This design was run with modified .lib files in place of the original ASAP7 PDK's. Gate delays, capacitances and power were changed (see the excerpt below), so these are not the results of the original ASAP7. The PDK's .lef, .gds and wire RC files are unchanged.

--- src/rtl/debounce_pkg.sv ---
// Shared types and helpers for the multi-channel push-button front end.
package debounce_pkg;

  typedef enum logic [1:0] {IDLE, PRESSED, LONG} btn_state_t;

  // Counter width for a count that runs 0..max; at least one bit so a disabled (0) counter still elaborates.
  function automatic int cnt_w(input int max);
    int w;
    w = $clog2(max + 1);
    return (w < 1) ? 1 : w;
  endfunction

endpackage

--- src/rtl/debounce_channel.sv ---
// One button channel: two-flop synchroniser, debounce counter and press/long/repeat FSM.
module debounce_channel
  import debounce_pkg::*;
#(
  parameter int DEBOUNCE_CYCLES   = 250000,
  parameter int LONG_PRESS_CYCLES = 25000000,
  parameter int REPEAT_CYCLES     = 5000000
) (
  input  logic clk,
  input  logic rst_n,
  input  logic btn_in,
  output logic btn_level,
  output logic press_pulse,
  output logic release_pulse,
  output logic long_pulse,
  output logic repeat_pulse,
  output logic press_set
);

  localparam int DW = cnt_w(DEBOUNCE_CYCLES);
  localparam int HW = cnt_w(LONG_PRESS_CYCLES);
  localparam int RW = cnt_w(REPEAT_CYCLES);
  localparam logic [DW-1:0] DB_LAST   = DW'(DEBOUNCE_CYCLES - 1);
  localparam logic [HW-1:0] HOLD_LAST = HW'(LONG_PRESS_CYCLES - 1);
  localparam logic [RW-1:0] REP_LAST  = RW'(REPEAT_CYCLES - 1);
  localparam bit LONG_EN = (LONG_PRESS_CYCLES != 0);
  localparam bit REP_EN  = LONG_EN && (REPEAT_CYCLES != 0);

  logic          sync0, sync1, stable, last_stable;
  logic [DW-1:0] db_cnt;
  logic [HW-1:0] hold_cnt, hold_next;
  logic [RW-1:0] rep_cnt, rep_next;
  btn_state_t    state, state_next;
  logic          rise, fall, release_set, long_set, repeat_set;

  // A single cycle of agreement restarts the count, so only a level held for DEBOUNCE_CYCLES flips stable.
  always_ff @(posedge clk or negedge rst_n) begin
    if (!rst_n) begin
      sync0       <= 1'b0;
      sync1       <= 1'b0;
      stable      <= 1'b0;
      last_stable <= 1'b0;
      db_cnt      <= '0;
    end else begin
      sync0       <= btn_in;
      sync1       <= sync0;
      last_stable <= stable;
      if (sync1 == stable) begin
        db_cnt <= '0;
      end else if (db_cnt == DB_LAST) begin
        stable <= sync1;
        db_cnt <= '0;
      end else begin
        db_cnt <= db_cnt + DW'(1);
      end
    end
  end

  assign rise      = stable & ~last_stable;
  assign fall      = ~stable & last_stable;
  assign btn_level = stable;

  always_ff @(posedge clk or negedge rst_n) begin
    if (!rst_n) begin
      state         <= IDLE;
      hold_cnt      <= '0;
      rep_cnt       <= '0;
      press_pulse   <= 1'b0;
      release_pulse <= 1'b0;
      long_pulse    <= 1'b0;
      repeat_pulse  <= 1'b0;
    end else begin
      state         <= state_next;
      hold_cnt      <= hold_next;
      rep_cnt       <= rep_next;
      press_pulse   <= press_set;
      release_pulse <= release_set;
      long_pulse    <= long_set;
      repeat_pulse  <= repeat_set;
    end
  end

  // A fall always wins, which discards any long/repeat count due in the same cycle.
  always_comb begin
    state_next = state;
    hold_next  = hold_cnt;
    rep_next   = rep_cnt;
    unique case (state)
      IDLE: begin
        if (rise) begin
          state_next = PRESSED;
          hold_next  = '0;
        end
      end
      PRESSED: begin
        if (fall) begin
          state_next = IDLE;
        end else if (LONG_EN) begin
          if (hold_cnt == HOLD_LAST) begin
            state_next = LONG;
            rep_next   = '0;
          end else begin
            hold_next = hold_cnt + HW'(1);
          end
        end
      end
      LONG: begin
        if (fall) begin
          state_next = IDLE;
        end else if (REP_EN) begin
          rep_next = (rep_cnt == REP_LAST) ? '0 : rep_cnt + RW'(1);
        end
      end
      default: state_next = IDLE;
    endcase
  end

  always_comb begin
    press_set   = (state == IDLE) && rise;
    release_set = (state != IDLE) && fall;
    long_set    = LONG_EN && (state == PRESSED) && !fall && (hold_cnt == HOLD_LAST);
    repeat_set  = REP_EN && (state == LONG) && !fall && (rep_cnt == REP_LAST);
  end

endmodule

--- src/rtl/debounce_array.sv ---
// NUM_BTN independent debounced button channels with polarity correction and a combined press strobe.
module debounce_array
  import debounce_pkg::*;
#(
  parameter int                 NUM_BTN           = 4,
  parameter int                 DEBOUNCE_CYCLES   = 250000,
  parameter int                 LONG_PRESS_CYCLES = 25000000,
  parameter int                 REPEAT_CYCLES     = 5000000,
  parameter logic [NUM_BTN-1:0] ACTIVE_LOW_MASK   = '0
) (
  input  logic               clk,
  input  logic               rst_n,
  input  logic [NUM_BTN-1:0] btn_raw,
  output logic [NUM_BTN-1:0] btn_level,
  output logic [NUM_BTN-1:0] press_pulse,
  output logic [NUM_BTN-1:0] release_pulse,
  output logic [NUM_BTN-1:0] long_pulse,
  output logic [NUM_BTN-1:0] repeat_pulse,
  output logic               any_press
);

  if (NUM_BTN == 0 || DEBOUNCE_CYCLES == 0) begin : g_bad_param
    $error("debounce_array: NUM_BTN and DEBOUNCE_CYCLES must be non-zero");
  end

  logic [NUM_BTN-1:0] btn_in;
  logic [NUM_BTN-1:0] press_set;

  assign btn_in = btn_raw ^ ACTIVE_LOW_MASK;

  for (genvar g = 0; g < NUM_BTN; g++) begin : g_ch
    debounce_channel #(
      .DEBOUNCE_CYCLES  (DEBOUNCE_CYCLES),
      .LONG_PRESS_CYCLES(LONG_PRESS_CYCLES),
      .REPEAT_CYCLES    (REPEAT_CYCLES)
    ) u_ch (
      .clk          (clk),
      .rst_n        (rst_n),
      .btn_in       (btn_in[g]),
      .btn_level    (btn_level[g]),
      .press_pulse  (press_pulse[g]),
      .release_pulse(release_pulse[g]),
      .long_pulse   (long_pulse[g]),
      .repeat_pulse (repeat_pulse[g]),
      .press_set    (press_set[g])
    );
  end

  // Registered from the channels' next-cycle press decisions so it lines up with press_pulse.
  always_ff @(posedge clk or negedge rst_n) begin
    if (!rst_n) begin
      any_press <= 1'b0;
    end else begin
      any_press <= |press_set;
    end
  end

endmodule
--- config.mk ---
export PLATFORM = asap7
export DESIGN_NAME = debounce_array
export DESIGN_NICKNAME = d
export VERILOG_FILES = /design/src/rtl/debounce_pkg.sv /design/src/rtl/debounce_channel.sv /design/src/rtl/debounce_array.sv
export SDC_FILE = /design/constraint.sdc
export NUM_CORES = 1
export LEC_CHECK = 0
export BUFFER_PORTS_ARGS = -buffer_cell BUFx2_ASAP7_75t_R
export CAP_MARGIN = 40
export CORE_ASPECT_RATIO = 0.5
export CORE_UTILIZATION = 63
export CORNER = TC
export DETAILED_ROUTE_END_ITERATION = 10
export PLACE_DENSITY = 0.79
export SLEW_MARGIN = 20
export SYNTH_ARGS = -nofsm -noshare
export SYNTH_HDL_FRONTEND = slang
export SYNTH_HIERARCHICAL = 1
export SYNTH_MINIMUM_KEEP_SIZE = 0
export SYNTH_SLANG_ARGS = --single-unit
export TC_NLDM_LIB_FILES = /design/modified/asap7sc7p5t_AO_RVT_TT_nldm_211120.lib /design/modified/asap7sc7p5t_INVBUF_RVT_TT_nldm_220122.lib /design/modified/asap7sc7p5t_OA_RVT_TT_nldm_211120.lib /design/modified/asap7sc7p5t_SIMPLE_RVT_TT_nldm_211120.lib /design/modified/asap7sc7p5t_SEQ_RVT_TT_nldm_220123.lib
--- constraint.sdc ---
# times in ps, capacitances in fF
create_clock -name clk -period 410 [get_ports clk]
set_input_delay 0 -clock clk [delete_from_list [all_inputs] [get_ports clk]]
set_output_delay 0 -clock clk [all_outputs]
set_load 0.5 [all_outputs]
--- asap7_excerpts/config.mk ---
# From asap7/config.mk (excerpt)
# The design's config.mk overrides what is set with ?=.
export DONT_USE_CELLS          = *x1p*_ASAP7* *xp*_ASAP7*
export DONT_USE_CELLS          += SDF* ICG*
export IO_PLACER_H             ?= M4
export IO_PLACER_V             ?= M5
export PLACE_DENSITY ?= 0.60
export MIN_ROUTING_LAYER       ?= M2
export MIN_CLK_ROUTING_LAYER   ?= M4
export MAX_ROUTING_LAYER       ?= M7
--- asap7_excerpts/tech.lef ---
# From asap7/lef/asap7_tech_1x_201209.lef (excerpt)
LAYER M1
  TYPE ROUTING ;
  DIRECTION VERTICAL ;
  PITCH 0.036 ;
  WIDTH 0.018 ;
END M1
LAYER M2
  TYPE ROUTING ;
  DIRECTION HORIZONTAL ;
  WIDTH 0.018 ;
  PITCH 0.045 0.036 ;
END M2
LAYER M3
  TYPE ROUTING ;
  DIRECTION VERTICAL ;
  PITCH 0.036 ;
  WIDTH 0.018 ;
END M3
LAYER M4
  TYPE ROUTING ;
  DIRECTION HORIZONTAL ;
  PITCH 0.048 ;
  WIDTH 0.024 ;
END M4
LAYER M5
  TYPE ROUTING ;
  DIRECTION VERTICAL ;
  PITCH 0.048 ;
  WIDTH 0.024 ;
END M5
LAYER M6
  TYPE ROUTING ;
  DIRECTION HORIZONTAL ;
  PITCH 0.064 ;
  WIDTH 0.032 ;
END M6
LAYER M7
  TYPE ROUTING ;
  DIRECTION VERTICAL ;
  PITCH 0.064 ;
  WIDTH 0.032 ;
  TYPE ROUTING ;
  DIRECTION VERTICAL ;
END M7
# From asap7/lef/asap7sc7p5t_28_R_1x_220121a.lef (excerpt)
SITE asap7sc7p5t
  CLASS CORE ;
  SIZE 0.054 BY 0.270 ;
END asap7sc7p5t
--- asap7_excerpts/setRC.tcl ---
# From asap7/setRC.tcl (excerpt)
# Resistance in kohm and capacitance in fF, per um of wire. Final timing uses extracted values instead.
set_layer_rc -layer M2 -resistance 4.62311E-02 -capacitance 1.84542E-01
set_layer_rc -layer M3 -resistance 3.63251E-02 -capacitance 1.53955E-01
set_layer_rc -layer M4 -resistance 2.03083E-02 -capacitance 1.89434E-01
set_layer_rc -layer M5 -resistance 1.93005E-02 -capacitance 1.71593E-01
set_layer_rc -layer M6 -resistance 1.18619E-02 -capacitance 1.76146E-01
set_layer_rc -layer M7 -resistance 1.25311E-02 -capacitance 1.47030E-01
set_wire_rc -signal -resistance 3.23151E-02 -capacitance 1.73323E-01
set_wire_rc -clock -resistance 5.13971E-02 -capacitance 1.44549E-01
--- asap7_excerpts/modified/cells.lib ---
/* modified .lib (not the original values) */
/* Excerpt of the modified library that the flow read. It holds, for a selection of cell families,
   the type with the most instances after synthesis of the first run. It also covers part of the
   worst setup path after synthesis of the first run. Delay tables are given for some arcs of that
   path, cut to the rows and columns near its slews and loads. Of an arc's conditions, only those
   that set its delay on the path are kept. The other tables are samples, cut to their first index
   points. Units and nominal conditions, the same in each file, are given once. Everything else is
   left out. */
/* /design/modified/asap7sc7p5t_AO_RVT_TT_nldm_211120.lib (modified) */
library (asap7sc7p5t_AO_RVT_TT_nldm_211120) {
  delay_model : table_lookup;
  capacitive_load_unit (1,ff);
  leakage_power_unit : "1pW";
  time_unit : "1ps";
  voltage_unit : "1V";
  nom_voltage : 0.7;
  lu_table_template (delay_template_7x7_x1) {
    variable_1 : input_net_transition;
    variable_2 : total_output_net_capacitance;
  }
  cell (AO21x1_ASAP7_75t_R) {
    area : 0.08748;
    leakage_power () {
      value : 189.279;
    }
    pin (Y) {
      direction : output;
      function : "(A1 * A2) + (B)";
    }
    pin (A1) {
      direction : input;
      capacitance : 0.750634;
    }
    pin (A2) {
      direction : input;
      capacitance : 0.769527;
    }
    pin (B) {
      direction : input;
      capacitance : 0.770495;
    }
  }
  cell (AOI21x1_ASAP7_75t_R) {
    area : 0.11664;
    pin (Y) {
      direction : output;
      function : "(!A1 * !B) + (!A2 * !B)";
      timing () {
        related_pin : "B";
        timing_sense : negative_unate;
        timing_type : combinational;
        when : "(A1 * !A2)";
        cell_rise (delay_template_7x7_x1) {
          index_1 ("10, 20, 40");
          index_2 ("0.36, 0.72");
          values ( \
            "14.8388, 16.9259", \
            "18.831, 21.4281", \
            "24.2461, 27.6048" \
          );
        }
      }
    }
    pin (A1) {
      direction : input;
      capacitance : 1.5019;
    }
    pin (A2) {
      direction : input;
      capacitance : 1.30044;
    }
    pin (B) {
      direction : input;
      capacitance : 1.5314;
    }
  }
}
/* /design/modified/asap7sc7p5t_INVBUF_RVT_TT_nldm_220122.lib (modified) */
library (asap7sc7p5t_INVBUF_RVT_TT_nldm_211120) {
  lu_table_template (delay_template_7x7_x1) {
    variable_1 : input_net_transition;
    variable_2 : total_output_net_capacitance;
  }
  cell (BUFx12f_ASAP7_75t_R) {
    area : 0.26244;
    pin (Y) {
      direction : output;
      function : "A";
      timing () {
        related_pin : "A";
        timing_sense : positive_unate;
        timing_type : combinational;
        cell_fall (delay_template_7x7_x1) {
          index_1 ("5, 10, 20");
          index_2 ("5.76, 11.52, 23.04");
          values ( \
            "19.3412, 22.1502, 26.8359", \
            "21.5645, 24.3811, 29.0899", \
            "25.7308, 28.537, 33.2133" \
          );
        }
      }
    }
    pin (A) {
      direction : input;
      capacitance : 2.08516;
    }
  }
  cell (BUFx2_ASAP7_75t_R) {
    area : 0.0729;
    leakage_power () {
      value : 178.718;
    }
    pin (Y) {
      direction : output;
      function : "A";
    }
    pin (A) {
      direction : input;
      capacitance : 0.475508;
    }
  }
  cell (INVx11_ASAP7_75t_R) {
    area : 0.18954;
    pin (Y) {
      direction : output;
      function : "!A";
      timing () {
        related_pin : "A";
        timing_sense : negative_unate;
        timing_type : combinational;
        cell_fall (delay_template_7x7_x1) {
          index_1 ("10, 20, 40");
          index_2 ("5.76, 11.52");
          values ( \
            "10.4072, 13.4577", \
            "13.3718, 17.489", \
            "17.2663, 22.8169" \
          );
        }
      }
    }
    pin (A) {
      direction : input;
      capacitance : 5.69955;
    }
  }
  cell (INVx1_ASAP7_75t_R) {
    area : 0.04374;
    leakage_power () {
      value : 48.6009;
    }
    pin (Y) {
      direction : output;
      function : "!A";
    }
    pin (A) {
      direction : input;
      capacitance : 0.557935;
    }
  }
}
/* /design/modified/asap7sc7p5t_OA_RVT_TT_nldm_211120.lib (modified) */
library (asap7sc7p5t_OA_RVT_TT_nldm_211120) {
  lu_table_template (delay_template_7x7_x1) {
    variable_1 : input_net_transition;
    variable_2 : total_output_net_capacitance;
  }
  cell (OA21x2_ASAP7_75t_R) {
    area : 0.10206;
    pin (Y) {
      direction : output;
      function : "(A1 * B) + (A2 * B)";
      timing () {
        related_pin : "A2";
        timing_sense : positive_unate;
        timing_type : combinational;
        cell_rise (delay_template_7x7_x1) {
          index_1 ("20, 40");
          index_2 ("1.44, 2.88");
          values ( \
            "33.3584, 38.2892", \
            "40.509, 45.5074" \
          );
        }
      }
    }
    pin (A1) {
      direction : input;
      capacitance : 0.704449;
    }
    pin (A2) {
      direction : input;
      capacitance : 0.742812;
    }
    pin (B) {
      direction : input;
      capacitance : 0.727271;
    }
  }
  cell (OAI21x1_ASAP7_75t_R) {
    area : 0.11664;
    leakage_power () {
      value : 208.727;
    }
    pin (Y) {
      direction : output;
      function : "(!A1 * !A2) + (!B)";
    }
    pin (A1) {
      direction : input;
      capacitance : 1.41275;
    }
    pin (A2) {
      direction : input;
      capacitance : 1.20967;
    }
    pin (B) {
      direction : input;
      capacitance : 1.58838;
    }
  }
}
/* /design/modified/asap7sc7p5t_SIMPLE_RVT_TT_nldm_211120.lib (modified) */
library (asap7sc7p5t_SIMPLE_RVT_TT_nldm_211120) {
  lu_table_template (delay_template_7x7_x1) {
    variable_1 : input_net_transition;
    variable_2 : total_output_net_capacitance;
  }
  power_lut_template (power_template_7x7_x1) {
    variable_1 : input_transition_time;
    variable_2 : total_output_net_capacitance;
  }
  cell (AND3x1_ASAP7_75t_R) {
    area : 0.08748;
    leakage_power () {
      value : 159.201;
    }
    pin (Y) {
      direction : output;
      function : "(A * B * C)";
      internal_power () {
        related_pin : "C";
        rise_power (power_template_7x7_x1) {
          index_1 ("5, 10, 20");
          index_2 ("0.72, 1.44");
          values ( \
            "0.131725, 0.137471", \
            "0.127394, 0.132876", \
            "0.121008, 0.125982" \
          );
        }
      }
    }
    pin (A) {
      direction : input;
      capacitance : 0.807964;
    }
    pin (B) {
      direction : input;
      capacitance : 0.757631;
    }
    pin (C) {
      direction : input;
      capacitance : 0.756637;
    }
  }
  cell (AND4x1_ASAP7_75t_R) {
    area : 0.10206;
    pin (Y) {
      direction : output;
      function : "(A * B * C * D)";
      timing () {
        related_pin : "B";
        timing_sense : positive_unate;
        timing_type : combinational;
        cell_rise (delay_template_7x7_x1) {
          index_1 ("5, 10, 20");
          index_2 ("0.72, 1.44, 2.88");
          values ( \
            "32.4785, 37.3253, 45.4181", \
            "33.7147, 38.5345, 46.6334", \
            "36.2452, 41.0534, 49.1407" \
          );
        }
      }
    }
    pin (A) {
      direction : input;
      capacitance : 0.814629;
    }
    pin (B) {
      direction : input;
      capacitance : 0.756954;
    }
    pin (C) {
      direction : input;
      capacitance : 0.752546;
    }
    pin (D) {
      direction : input;
      capacitance : 0.777857;
    }
  }
  cell (NAND2x1_ASAP7_75t_R) {
    area : 0.08748;
    leakage_power () {
      value : 143.24;
    }
    pin (Y) {
      direction : output;
      function : "(!A) + (!B)";
      timing () {
        related_pin : "A";
        timing_sense : negative_unate;
        timing_type : combinational;
        cell_rise (delay_template_7x7_x1) {
          index_1 ("5, 10");
          index_2 ("0.72, 1.44, 2.88");
          values ( \
            "17.0184, 21.8797, 31.3614", \
            "19.8317, 24.8526, 34.3026" \
          );
        }
      }
    }
    pin (A) {
      direction : input;
      capacitance : 1.32685;
    }
    pin (B) {
      direction : input;
      capacitance : 1.32704;
    }
  }
  cell (NOR2x1_ASAP7_75t_R) {
    area : 0.08748;
    leakage_power () {
      value : 59.9058;
    }
    pin (Y) {
      direction : output;
      function : "(!A * !B)";
      timing () {
        related_pin : "A";
        timing_sense : negative_unate;
        timing_type : combinational;
        cell_rise (delay_template_7x7_x1) {
          index_1 ("5, 10, 20");
          index_2 ("0.72, 1.44, 2.88");
          values ( \
            "11.3953, 14.84, 21.6263", \
            "13.2414, 16.7134, 23.5349", \
            "16.1725, 20.0359, 26.894" \
          );
        }
      }
    }
    pin (A) {
      direction : input;
      capacitance : 0.951292;
    }
    pin (B) {
      direction : input;
      capacitance : 0.966321;
    }
  }
  cell (OR3x1_ASAP7_75t_R) {
    area : 0.08748;
    leakage_power () {
      value : 79.0292;
    }
    pin (Y) {
      direction : output;
      function : "(A) + (B) + (C)";
      timing () {
        related_pin : "A";
        timing_sense : positive_unate;
        timing_type : combinational;
        cell_rise (delay_template_7x7_x1) {
          index_1 ("5, 10, 20");
          index_2 ("0.72, 1.44");
          values ( \
            "11.309, 13.9102", \
            "12.7333, 15.3297", \
            "15.1771, 17.7797" \
          );
        }
      }
      internal_power () {
        related_pin : "C";
        rise_power (power_template_7x7_x1) {
          index_1 ("5, 10");
          index_2 ("0.72, 1.44");
          values ( \
            "0.11302, 0.117749", \
            "0.108853, 0.113494" \
          );
        }
      }
    }
    pin (A) {
      direction : input;
      capacitance : 0.644745;
    }
    pin (B) {
      direction : input;
      capacitance : 0.602838;
    }
    pin (C) {
      direction : input;
      capacitance : 0.603149;
    }
  }
  cell (TIEHIx1_ASAP7_75t_R) {
    area : 0.04374;
    leakage_power () {
      value : 0.815455;
    }
    pin (H) {
      direction : output;
      function : "1";
    }
  }
  cell (XOR2x2_ASAP7_75t_R) {
    area : 0.16038;
    leakage_power () {
      value : 277.582;
    }
    pin (Y) {
      direction : output;
      function : "(A * !B) + (!A * B)";
      timing () {
        related_pin : "A";
        timing_sense : positive_unate;
        timing_type : combinational;
        when : "!B";
        cell_rise (delay_template_7x7_x1) {
          index_1 ("5, 10");
          index_2 ("1.44, 2.88, 5.76");
          values ( \
            "22.6214, 26.4579, 33.033", \
            "23.806, 27.6399, 34.2149" \
          );
        }
      }
    }
    pin (A) {
      direction : input;
      capacitance : 0.930045;
    }
    pin (B) {
      direction : input;
      capacitance : 0.981751;
    }
  }
}
/* /design/modified/asap7sc7p5t_SEQ_RVT_TT_nldm_220123.lib (modified) */
library (asap7sc7p5t_SEQ_RVT_TT_nldm_220123) {
  lu_table_template (delay_template_7x7) {
    variable_1 : input_net_transition;
    variable_2 : total_output_net_capacitance;
  }
  power_lut_template (passive_power_template_7x1) {
    variable_1 : input_transition_time;
  }
  cell (DFFASRHQNx1_ASAP7_75t_R) {
    area : 0.37908;
    leakage_power () {
      value : 354.923;
    }
    pin (QN) {
      direction : output;
      function : "IQN";
      timing () {
        related_pin : "CLK";
        timing_sense : non_unate;
        timing_type : rising_edge;
        cell_rise (delay_template_7x7) {
          index_1 ("5, 10");
          index_2 ("0.72, 1.44");
          values ( \
            "45.1317, 49.6959", \
            "46.6494, 51.2121" \
          );
        }
      }
    }
    pin (CLK) {
      direction : input;
      capacitance : 0.592511;
      internal_power () {
        when : "(!D * !RESETN * !SETN * !QN)";
        rise_power (passive_power_template_7x1) {
          index_1 ("5, 10");
          values ( \
            "0.453924, 0.448984" \
          );
        }
      }
    }
    pin (D) {
      direction : input;
      capacitance : 0.718949;
    }
    pin (RESETN) {
      direction : input;
      capacitance : 0.946931;
    }
    pin (SETN) {
      direction : input;
      capacitance : 1.3817;
    }
    ff (IQN,IQNN) {
      clear : "!SETN";
      clocked_on : "CLK";
      next_state : "!D";
      preset : "!RESETN";
    }
  }
}
(results with the modified .lib)
Cells and area after synthesis of the first run, for the excerpt's cell types
- instances and area (library cell ; number ; total area (µm²)):
    DFFASRHQNx1 ; 305 ; 115.619
    OR3x1 ; 148 ; 12.947
    AND3x1 ; 140 ; 12.247
    INVx1 ; 108 ; 4.724
    NAND2x1 ; 89 ; 7.786
    OAI21x1 ; 78 ; 9.098
    BUFx2 ; 64 ; 4.666
    NOR2x1 ; 60 ; 5.249
    XOR2x2 ; 36 ; 5.774
    AO21x1 ; 30 ; 2.624
    AOI21x1 ; 26 ; 3.033
    OA21x2 ; 26 ; 2.654
    AND4x1 ; 24 ; 2.449
    BUFx12f ; 5 ; 1.312
    TIEHIx1 ; 5 ; 0.219
    INVx11 ; 1 ; 0.190
    types not in the excerpt (25) ; 444 ; 50.126
    total ; 1589 ; 240.716

Slew, load and delay along the worst setup path after synthesis of the first run
Ideal clock, no wire load.
- path type: reg2reg
- launch clock arrival: 0.0 ps
- arc by arc (library cell ; timing arc ; edges ; slew at the input (ps) ; fanout ; output load (fF) ; cell delay (ps)):
    DFFASRHQNx1 ; CLK to QN ; rise to rise ; 0.0 ; 1 ; 1.07 ; 45.8
    BUFx6f ; A to Y ; rise to rise ; 19.9 ; 5 ; 4.33 ; 24.9
    AND4x1 ; B to Y ; rise to rise ; 13.0 ; 1 ; 0.69 ; 34.3
    AND5x1 ; E to Y ; rise to rise ; 17.3 ; 1 ; 0.78 ; 49.2
    AND4x2 ; D to Y ; rise to rise ; 20.4 ; 3 ; 2.66 ; 49.2
    OA21x2 ; A2 to Y ; rise to rise ; 26.1 ; 1 ; 2.09 ; 37.8
    BUFx12f ; A to Y ; rise to rise ; 20.2 ; 10 ; 13.04 ; 27.8
    INVx11 ; A to Y ; rise to fall ; 18.3 ; 8 ; 8.36 ; 14.6
    BUFx12f ; A to Y ; fall to fall ; 15.4 ; 10 ; 10.89 ; 26.3
    AO21x2 ; A1 to Y ; fall to fall ; 14.1 ; 1 ; 1.53 ; 39.3
    AOI21x1 ; B to Y ; fall to rise ; 17.7 ; 1 ; 0.72 ; 20.4
- arrival time: 369.6 ps
- required time: 386.1 ps
- setup slack: 16.5 ps

(results with the modified .lib)
==> metrics.md, run 1 <==
| Metric | Value |
|---|---|
| Pin slew with the least headroom to its limit | `244 ps` |
| CTS Sinks | `305` |
| Share of layout cells above drive strength 1 | `21.8%` |
| CP Cell Sequence | `AND4x1, AND5x1, AND4x2, OA21x2, BUFx10, NOR2x1, OA211x2` |
| Largest delay share family, worst path | `simple AND/OR/NAND/NOR gates` |
| Hold Path Class | `in -> async` |
| Residual DRC count | `0` |
| GP Congestion | `0.580` |
| Outcome | `finished clean` |
| Simple-Gate Fraction of Synth Area | `30.1%` |
| Yosys top cell by area | `DFFASRHQNx1` |
| Clock Skew | `11.4 ps` |
| Crit-path max cell delay | `63 ps` |
| RSZ-0062 raised after global routing | `false` |
| Final hold vios | `0` |
| CTS tree | `built` |
| Gate Count Post-Synth | `1589` |
| Ranking of synthesized cells by area | `DFFASRHQNx1, OR3x1, AND3x1, OR4x1, OAI21x1` |
| Cell Rows | `50` |
| Number of buffers created by CTS | `19` |
| # IOs | `27` |
| Post-DP HPWL | `2940 um` |
| Worst endpoint data arrival time | `498 ps` |
| Layout overhead on the synthesized area | `9.85%` |
| Mapped Area | `241 um^2` |
| Max-capacitance violation count | `0` |
| CP endpoint kind | `flip-flop` |
| Routed WL | `4160 um` |
| Netlist cell types | `41` |
| ANT cells | `0` |
| Die Wd | `29.6 um` |
| Power per cell area | `6420 mW/mm^2` |
| Drt first pass iters | `6` |
| WHS | `14.8 ps` |
| CP Data Required Time | `507 ps` |
| # setup viols final | `0` |
| Yosys warnings | `36` |
| Port bufs | `26` |
| Die Y | `15.8 um` |
| Layout Cells excl Fill | `2050` |
| Kind of critical path | `reg -> reg` |
| Crit share post-route | `97.9%` |
| Core area | `373 um^2` |
| Finished Cell Area | `264 um^2` |
| Vias in the first global route | `14600` |
| DIE AREA | `469 um^2` |
| CTS Root Cell | `BUFx8` |
| Clock latency on the worst-skew pair | `107 ps` |
| Number of H-tree levels | `1` |
| WP buf/inv | `1` |
| Nets | `1919` |
| Final setup TNS | `0 ps` |
| Commonest cells after routing, fill and taps aside | `DFFASRHQNx1, TIEHIx1, OR3x1, AND3x1, INVx1` |
| Synth Register Bits | `305` |
| Largest net degree at the start of global routing | `68` |
| Ys flop type | `DFFASRHQNx1` |
| Final ANT Viol Nets | `0` |
| Relative slew slack | `23.9%` |
| Vias per std cell | `7.80` |
| Maximum clock rate | `2490 MHz` |
| Clk buf depth | `3` |
| Post-synthesis xor/xnor area fraction | `4.06%` |
| Post-synthesis adder-cell area fraction | `0%` |
| Inst Count DP | `1988` |
| Starting DRT DRC Count | `452` |
| First-pass GRT wire length | `6940 um` |
| Compound-Gate Fraction of Synth Area | `11.3%` |
| Wire length per cell | `2.03 um` |
| Startpoint Class | `flip-flop` |
| Crit path time final | `401 ps` |
| PnR worst setup slack | `8.64 ps` |
| Lkg Pwr | `0.246 uW` |
| Avg Inst Size Synth | `0.151 um^2` |
| Ys async rst share | `100%` |
| Maximum vdd drop | `3.72 mV` |
| Overflow after GRT | `0` |
| Worst Path Max Fanout | `27` |
| Initial core utilization | `64.6%` |
| Worst path slowest cell | `DFFASRHQNx1` |
| Fin. max-slew vios | `0` |
| Post-synth top area share | `48.0%` |
| Clock transition at path regs | `22 ps` |
| Post-Place Cell Area | `255 um^2` |
| Gr usage total | `10.7%` |
| Largest family of logic cells by synthesized area | `simple AND/OR/NAND/NOR gates` |
| Via count | `16000` |
| Pre-CTS setup slack | `3.03 ps` |
| Sequential fraction of the synthesis area | `48.0%` |
## worst reg2reg max path: cells and delay by family, from the launching register on
kind / cells / stage delay [ps]
and+or+nand+nor: 4 / 177
AOI/OAI and AO/OA: 2 / 104
buffers and inverters: 1 / 49
DFF: 1 / 63
## report_power, final
part	total (uW)	leakage, uW	switching [uW]	internal (uW)
logic	73.5	0.179	55.8	17.5
clock network	797	0.0138	360	437
registers	828	0.0531	4.97	823
## cell type report
type / count / area, um^2
sequential: 305 / 116
tap: 126 / 3.67
clock buffer: 23 / 6.21
tie: 305 / 13.3
timing repair buffer: 99 / 8.40
multi-input combinational: 1054 / 110
fill: 1786 / 108
clock inverter: 9 / 1.14
inverter: 129 / 6.52
## timing repair
| action | in CTS | in global routing |
|---|---|---|
| hold buffers | 30 | 0 |
| setup buffers | 0 | 0 |
| hold endpoints to repair | 71 | 0 |
| setup endpoints to repair | 1 | 1 |
## stage by stage
step                      util, %  total power, uW
after floorplan                 -              894
after global placement       68.4              920
after detailed placement     68.4              921
after CTS                    71.0             1700
after global routing         71.0             1730
final                        71.0             1700
## worst paths after layout
| path | start | slack (ps) | cells after the start | to |
|---|---|---|---|---|
| setup / recovery | g_ch[3].u_ch/hold_cnt[10] | 9 | 7 | g_ch[3].u_ch/hold_cnt[17] |
| hold / removal | rst_n | 15 | 6 | g_ch[2].u_ch/rep_cnt[20] |
| setup reg to reg | g_ch[3].u_ch/hold_cnt[10] | 9 | 7 | g_ch[3].u_ch/hold_cnt[17] |
| hold reg to reg | g_ch[2].u_ch/sync0 | 44 | 1 | g_ch[2].u_ch/sync1 |
| max in group asynchronous | rst_n | 303 | 6 | g_ch[0].u_ch/hold_cnt[14] |
| min in group clk | btn_raw[1] | 19 | 7 | g_ch[1].u_ch/sync0 |
## cells by family after synthesis
logic type,count (synthesis)
XOR/XNOR,61
buffers and inverters,225
AO/OA/AOI/OAI,227
flip-flops,305
other,5
AND/OR/NAND/NOR,766
## state kept, by name, summed over array words and instances, names as in the netlist
register,cells
g_ch.u_ch/hold_cnt,100
g_ch.u_ch/rep_cnt,92
g_ch.u_ch/db_cnt,72
g_ch.u_ch/state,8
g_ch.u_ch/btn_level,4
g_ch.u_ch/last_stable,4
g_ch.u_ch/long_pulse,4
g_ch.u_ch/press_pulse,4
g_ch.u_ch/release_pulse,4
g_ch.u_ch/repeat_pulse,4
g_ch.u_ch/sync0,4
g_ch.u_ch/sync1,4
any_press,1
## synth_stat cells (4+ instances only)
master and n:
NOR2x1 60, BUFx6f 7, DFFASRHQNx1 305, AND2x4 4
OR3x1 148, AND4x1 24, OA21x2 26, AND5x1 20
AOI211x1 13, AO211x2 8, AO21x1 30, NOR3x1 11
XNOR2x2 25, BUFx12f 5, OR4x1 97, XOR2x2 36
AND2x2 59, BUFx3 17, INVx6 6, OA211x2 38
OR2x2 51, AND3x1 140, AOI21x1 26, OAI21x1 78
NAND2x1 89, AO21x2 4, OR5x1 44, TIEHIx1 5
INVx2 11, AND3x2 6, INVx1 108, NAND3x1 6
BUFx2 64
## metal layers
layer	wire [um]	up-vias	global-route usage (%)
M3	2220	905	23.6
M7	0	-	0
M2	1520	9104	25.9
M4	374	47	1.59
M6	0	0	0
M1	-	5936	-
M5	51	0	0.974
Note: power is estimated with default switching activity, not from simulation.
==> run 2: changes to the inputs <==
ABC_CLOCK_PERIOD_IN_PS = 420   (was not set)
clock period = 420 ps   (was 410 ps; I/O delays follow)
(results with the modified .lib)
==> run 2 against run 1 <==
Utilization is 0.34 points lower; largest cell class unchanged; worst hold slack better by 0.24 ps; largest power group unchanged; first-iteration DRC count grew 3.5%.
==> metrics.md, run 2 (synthesized netlist as in run 1, its figures left out) <==
| Metric | Value |
|---|---|
| Residual DRC count | `0` |
| Maximum clock rate | `2420 MHz` |
| Commonest cells after routing, fill and taps aside | `DFFASRHQNx1, TIEHIx1, OR3x1, AND3x1, INVx1` |
| ANT cells | `0` |
| Starting DRT DRC Count | `468` |
| Worst endpoint data arrival time | `511 ps` |
| Fin. max-slew vios | `0` |
| Max-capacitance violation count | `0` |
| Power per cell area | `6280 mW/mm^2` |
| Vias in the first global route | `14600` |
| Worst Path Max Fanout | `27` |
| Cell Rows | `50` |
| # IOs | `27` |
| CP Data Required Time | `518 ps` |
| Largest net degree at the start of global routing | `63` |
| Kind of critical path | `reg -> reg` |
| Vias per std cell | `7.91` |
| Drt first pass iters | `4` |
| Crit path time final | `413 ps` |
| Post-DP HPWL | `2920 um` |
| Post CTS Setup Buffer Count | `0` |
| Maximum vdd drop | `3.91 mV` |
| CTS Root Cell | `BUFx8` |
| Core area | `373 um^2` |
| Overflow after GRT | `0` |
| Gr usage total | `10.7%` |
| CTS Sinks | `305` |
| Final ANT Viol Nets | `0` |
| WHS | `15.1 ps` |
| Layout overhead on the synthesized area | `9.33%` |
| Nets | `1906` |
| Number of buffers created by CTS | `18` |
| Lkg Pwr | `0.242 uW` |
| Util after Layout | `70.6%` |
| GP Congestion | `0.565` |
| Relative slew slack | `33.5%` |
| CTS tree | `built` |
| Number of H-tree levels | `1` |
| Pin slew with the least headroom to its limit | `213 ps` |
| Clk buf depth | `3` |
| Via count | `16100` |
| Initial core utilization | `64.6%` |
| CP endpoint kind | `flip-flop` |
| Share of layout cells above drive strength 1 | `21.2%` |
| Crit share post-route | `98.3%` |
| Clock Skew | `12.4 ps` |
| Clock transition at path regs | `24 ps` |
| Routed WL | `4200 um` |
| Port bufs | `26` |
| Outcome | `finished clean` |
| Max reg flops | `100` |
| Wire length per cell | `2.06 um` |
| Startpoint Class | `flip-flop` |
| Most flop-heavy register | `g_ch.u_ch/hold_cnt` |
| # setup viols final | `0` |
| Path depth of the worst reg2reg path | `7` |
| Die Wd | `29.6 um` |
| Clock latency on the worst-skew pair | `108 ps` |
| Top flop regs | `g_ch.u_ch/hold_cnt: 100 flops, g_ch.u_ch/rep_cnt: 92 flops, g_ch.u_ch/db_cnt: 72 flops` |
| First-pass GRT wire length | `6960 um` |
| DIE AREA | `469 um^2` |
| Hold Path Class | `in -> async` |
| Die Y | `15.8 um` |
| Final hold vios | `0` |
==> run 2: changes by cell type in the layout (fill, tap and decap cells not counted), moves of 2 or more <==
cell   before  now
INVx5       1    3
INVx6       8    6
INVx3       4    1
BUFx3      38   26
==> run 2: final timing paths <==
kind | from | to | slack (ps)
min in group clk | btn_raw[1] | g_ch[1].u_ch/sync0 | 21
hold reg to reg | g_ch[1].u_ch/sync0 | g_ch[1].u_ch/sync1 | 41
setup reg to reg | g_ch[3].u_ch/hold_cnt[6] | g_ch[3].u_ch/hold_cnt[17] | 7
setup / recovery | g_ch[3].u_ch/hold_cnt[6] | g_ch[3].u_ch/hold_cnt[17] | 7
max in group asynchronous | rst_n | g_ch[1].u_ch/hold_cnt[8] | 321
hold / removal | rst_n | g_ch[2].u_ch/rep_cnt[7] | 15
==> run 2: metrics by stage <==
step / instance area [um^2] / TNS, ps / instances / power [uW] / setup slack [ps]
floorplan: 254 / 0 / 1889 / 873 / 26.5
global placement: 254 / 0 / 1976 / 897 / 16.0
detailed placement: 254 / 0 / 1976 / 898 / 10.3
CTS: 263 / 0 / 2034 / 1660 / 7.42
global route: 263 / -0.518 / 2035 / 1690 / -0.518
finish: 263 / 0 / 2035 / 1650 / 7.04
==> run 2: metal layers <==
layer	GRT usage, %	vias to the layer above	wire (um)
M7	0	-	0
M6	0	0	0
M4	1.83	58	372
M2	25.4	9166	1520
M3	23.7	963	2230
M1	-	5908	-
M5	1.15	0	64
==> run 2: report_power, final <==
group          internal [uW]  total, uW  switching [uW]
logic                   16.9       71.6            54.6
clock network            428        773             344
registers                803        808            4.89
==> run 2: critical path, stage by stage (launching register included) <==
cell and delay, ps:
DFFASRHQNx1 66, AND4x1 42, AND5x1 50, AND4x2 51, OA21x2 53, BUFx10 45, NOR2x1 33, OA211x2 52
==> run 2: timing repair <==
| action | 4_1_cts | 5_1_grt |
|---|---|---|
| hold buffers | 29 | 1 |
| hold endpoints to repair | 137 | 1 |
| setup endpoints to repair | 0 | 2 |
==> run 2: cell type report <==
| cell class | instances | area (um^2) |
|---|---|---|
| Tap cell | 126 | 3.67 |
| Multi-Input combinational cell | 1054 | 110 |
| Clock inverter | 6 | 0.846 |
| Inverter | 129 | 6.53 |
| Tie cell | 305 | 13.3 |
| Sequential cell | 305 | 116 |
| Clock buffer | 23 | 6.30 |
| Timing Repair Buffer | 87 | 7.35 |
| Fill cell | 1828 | 109 |
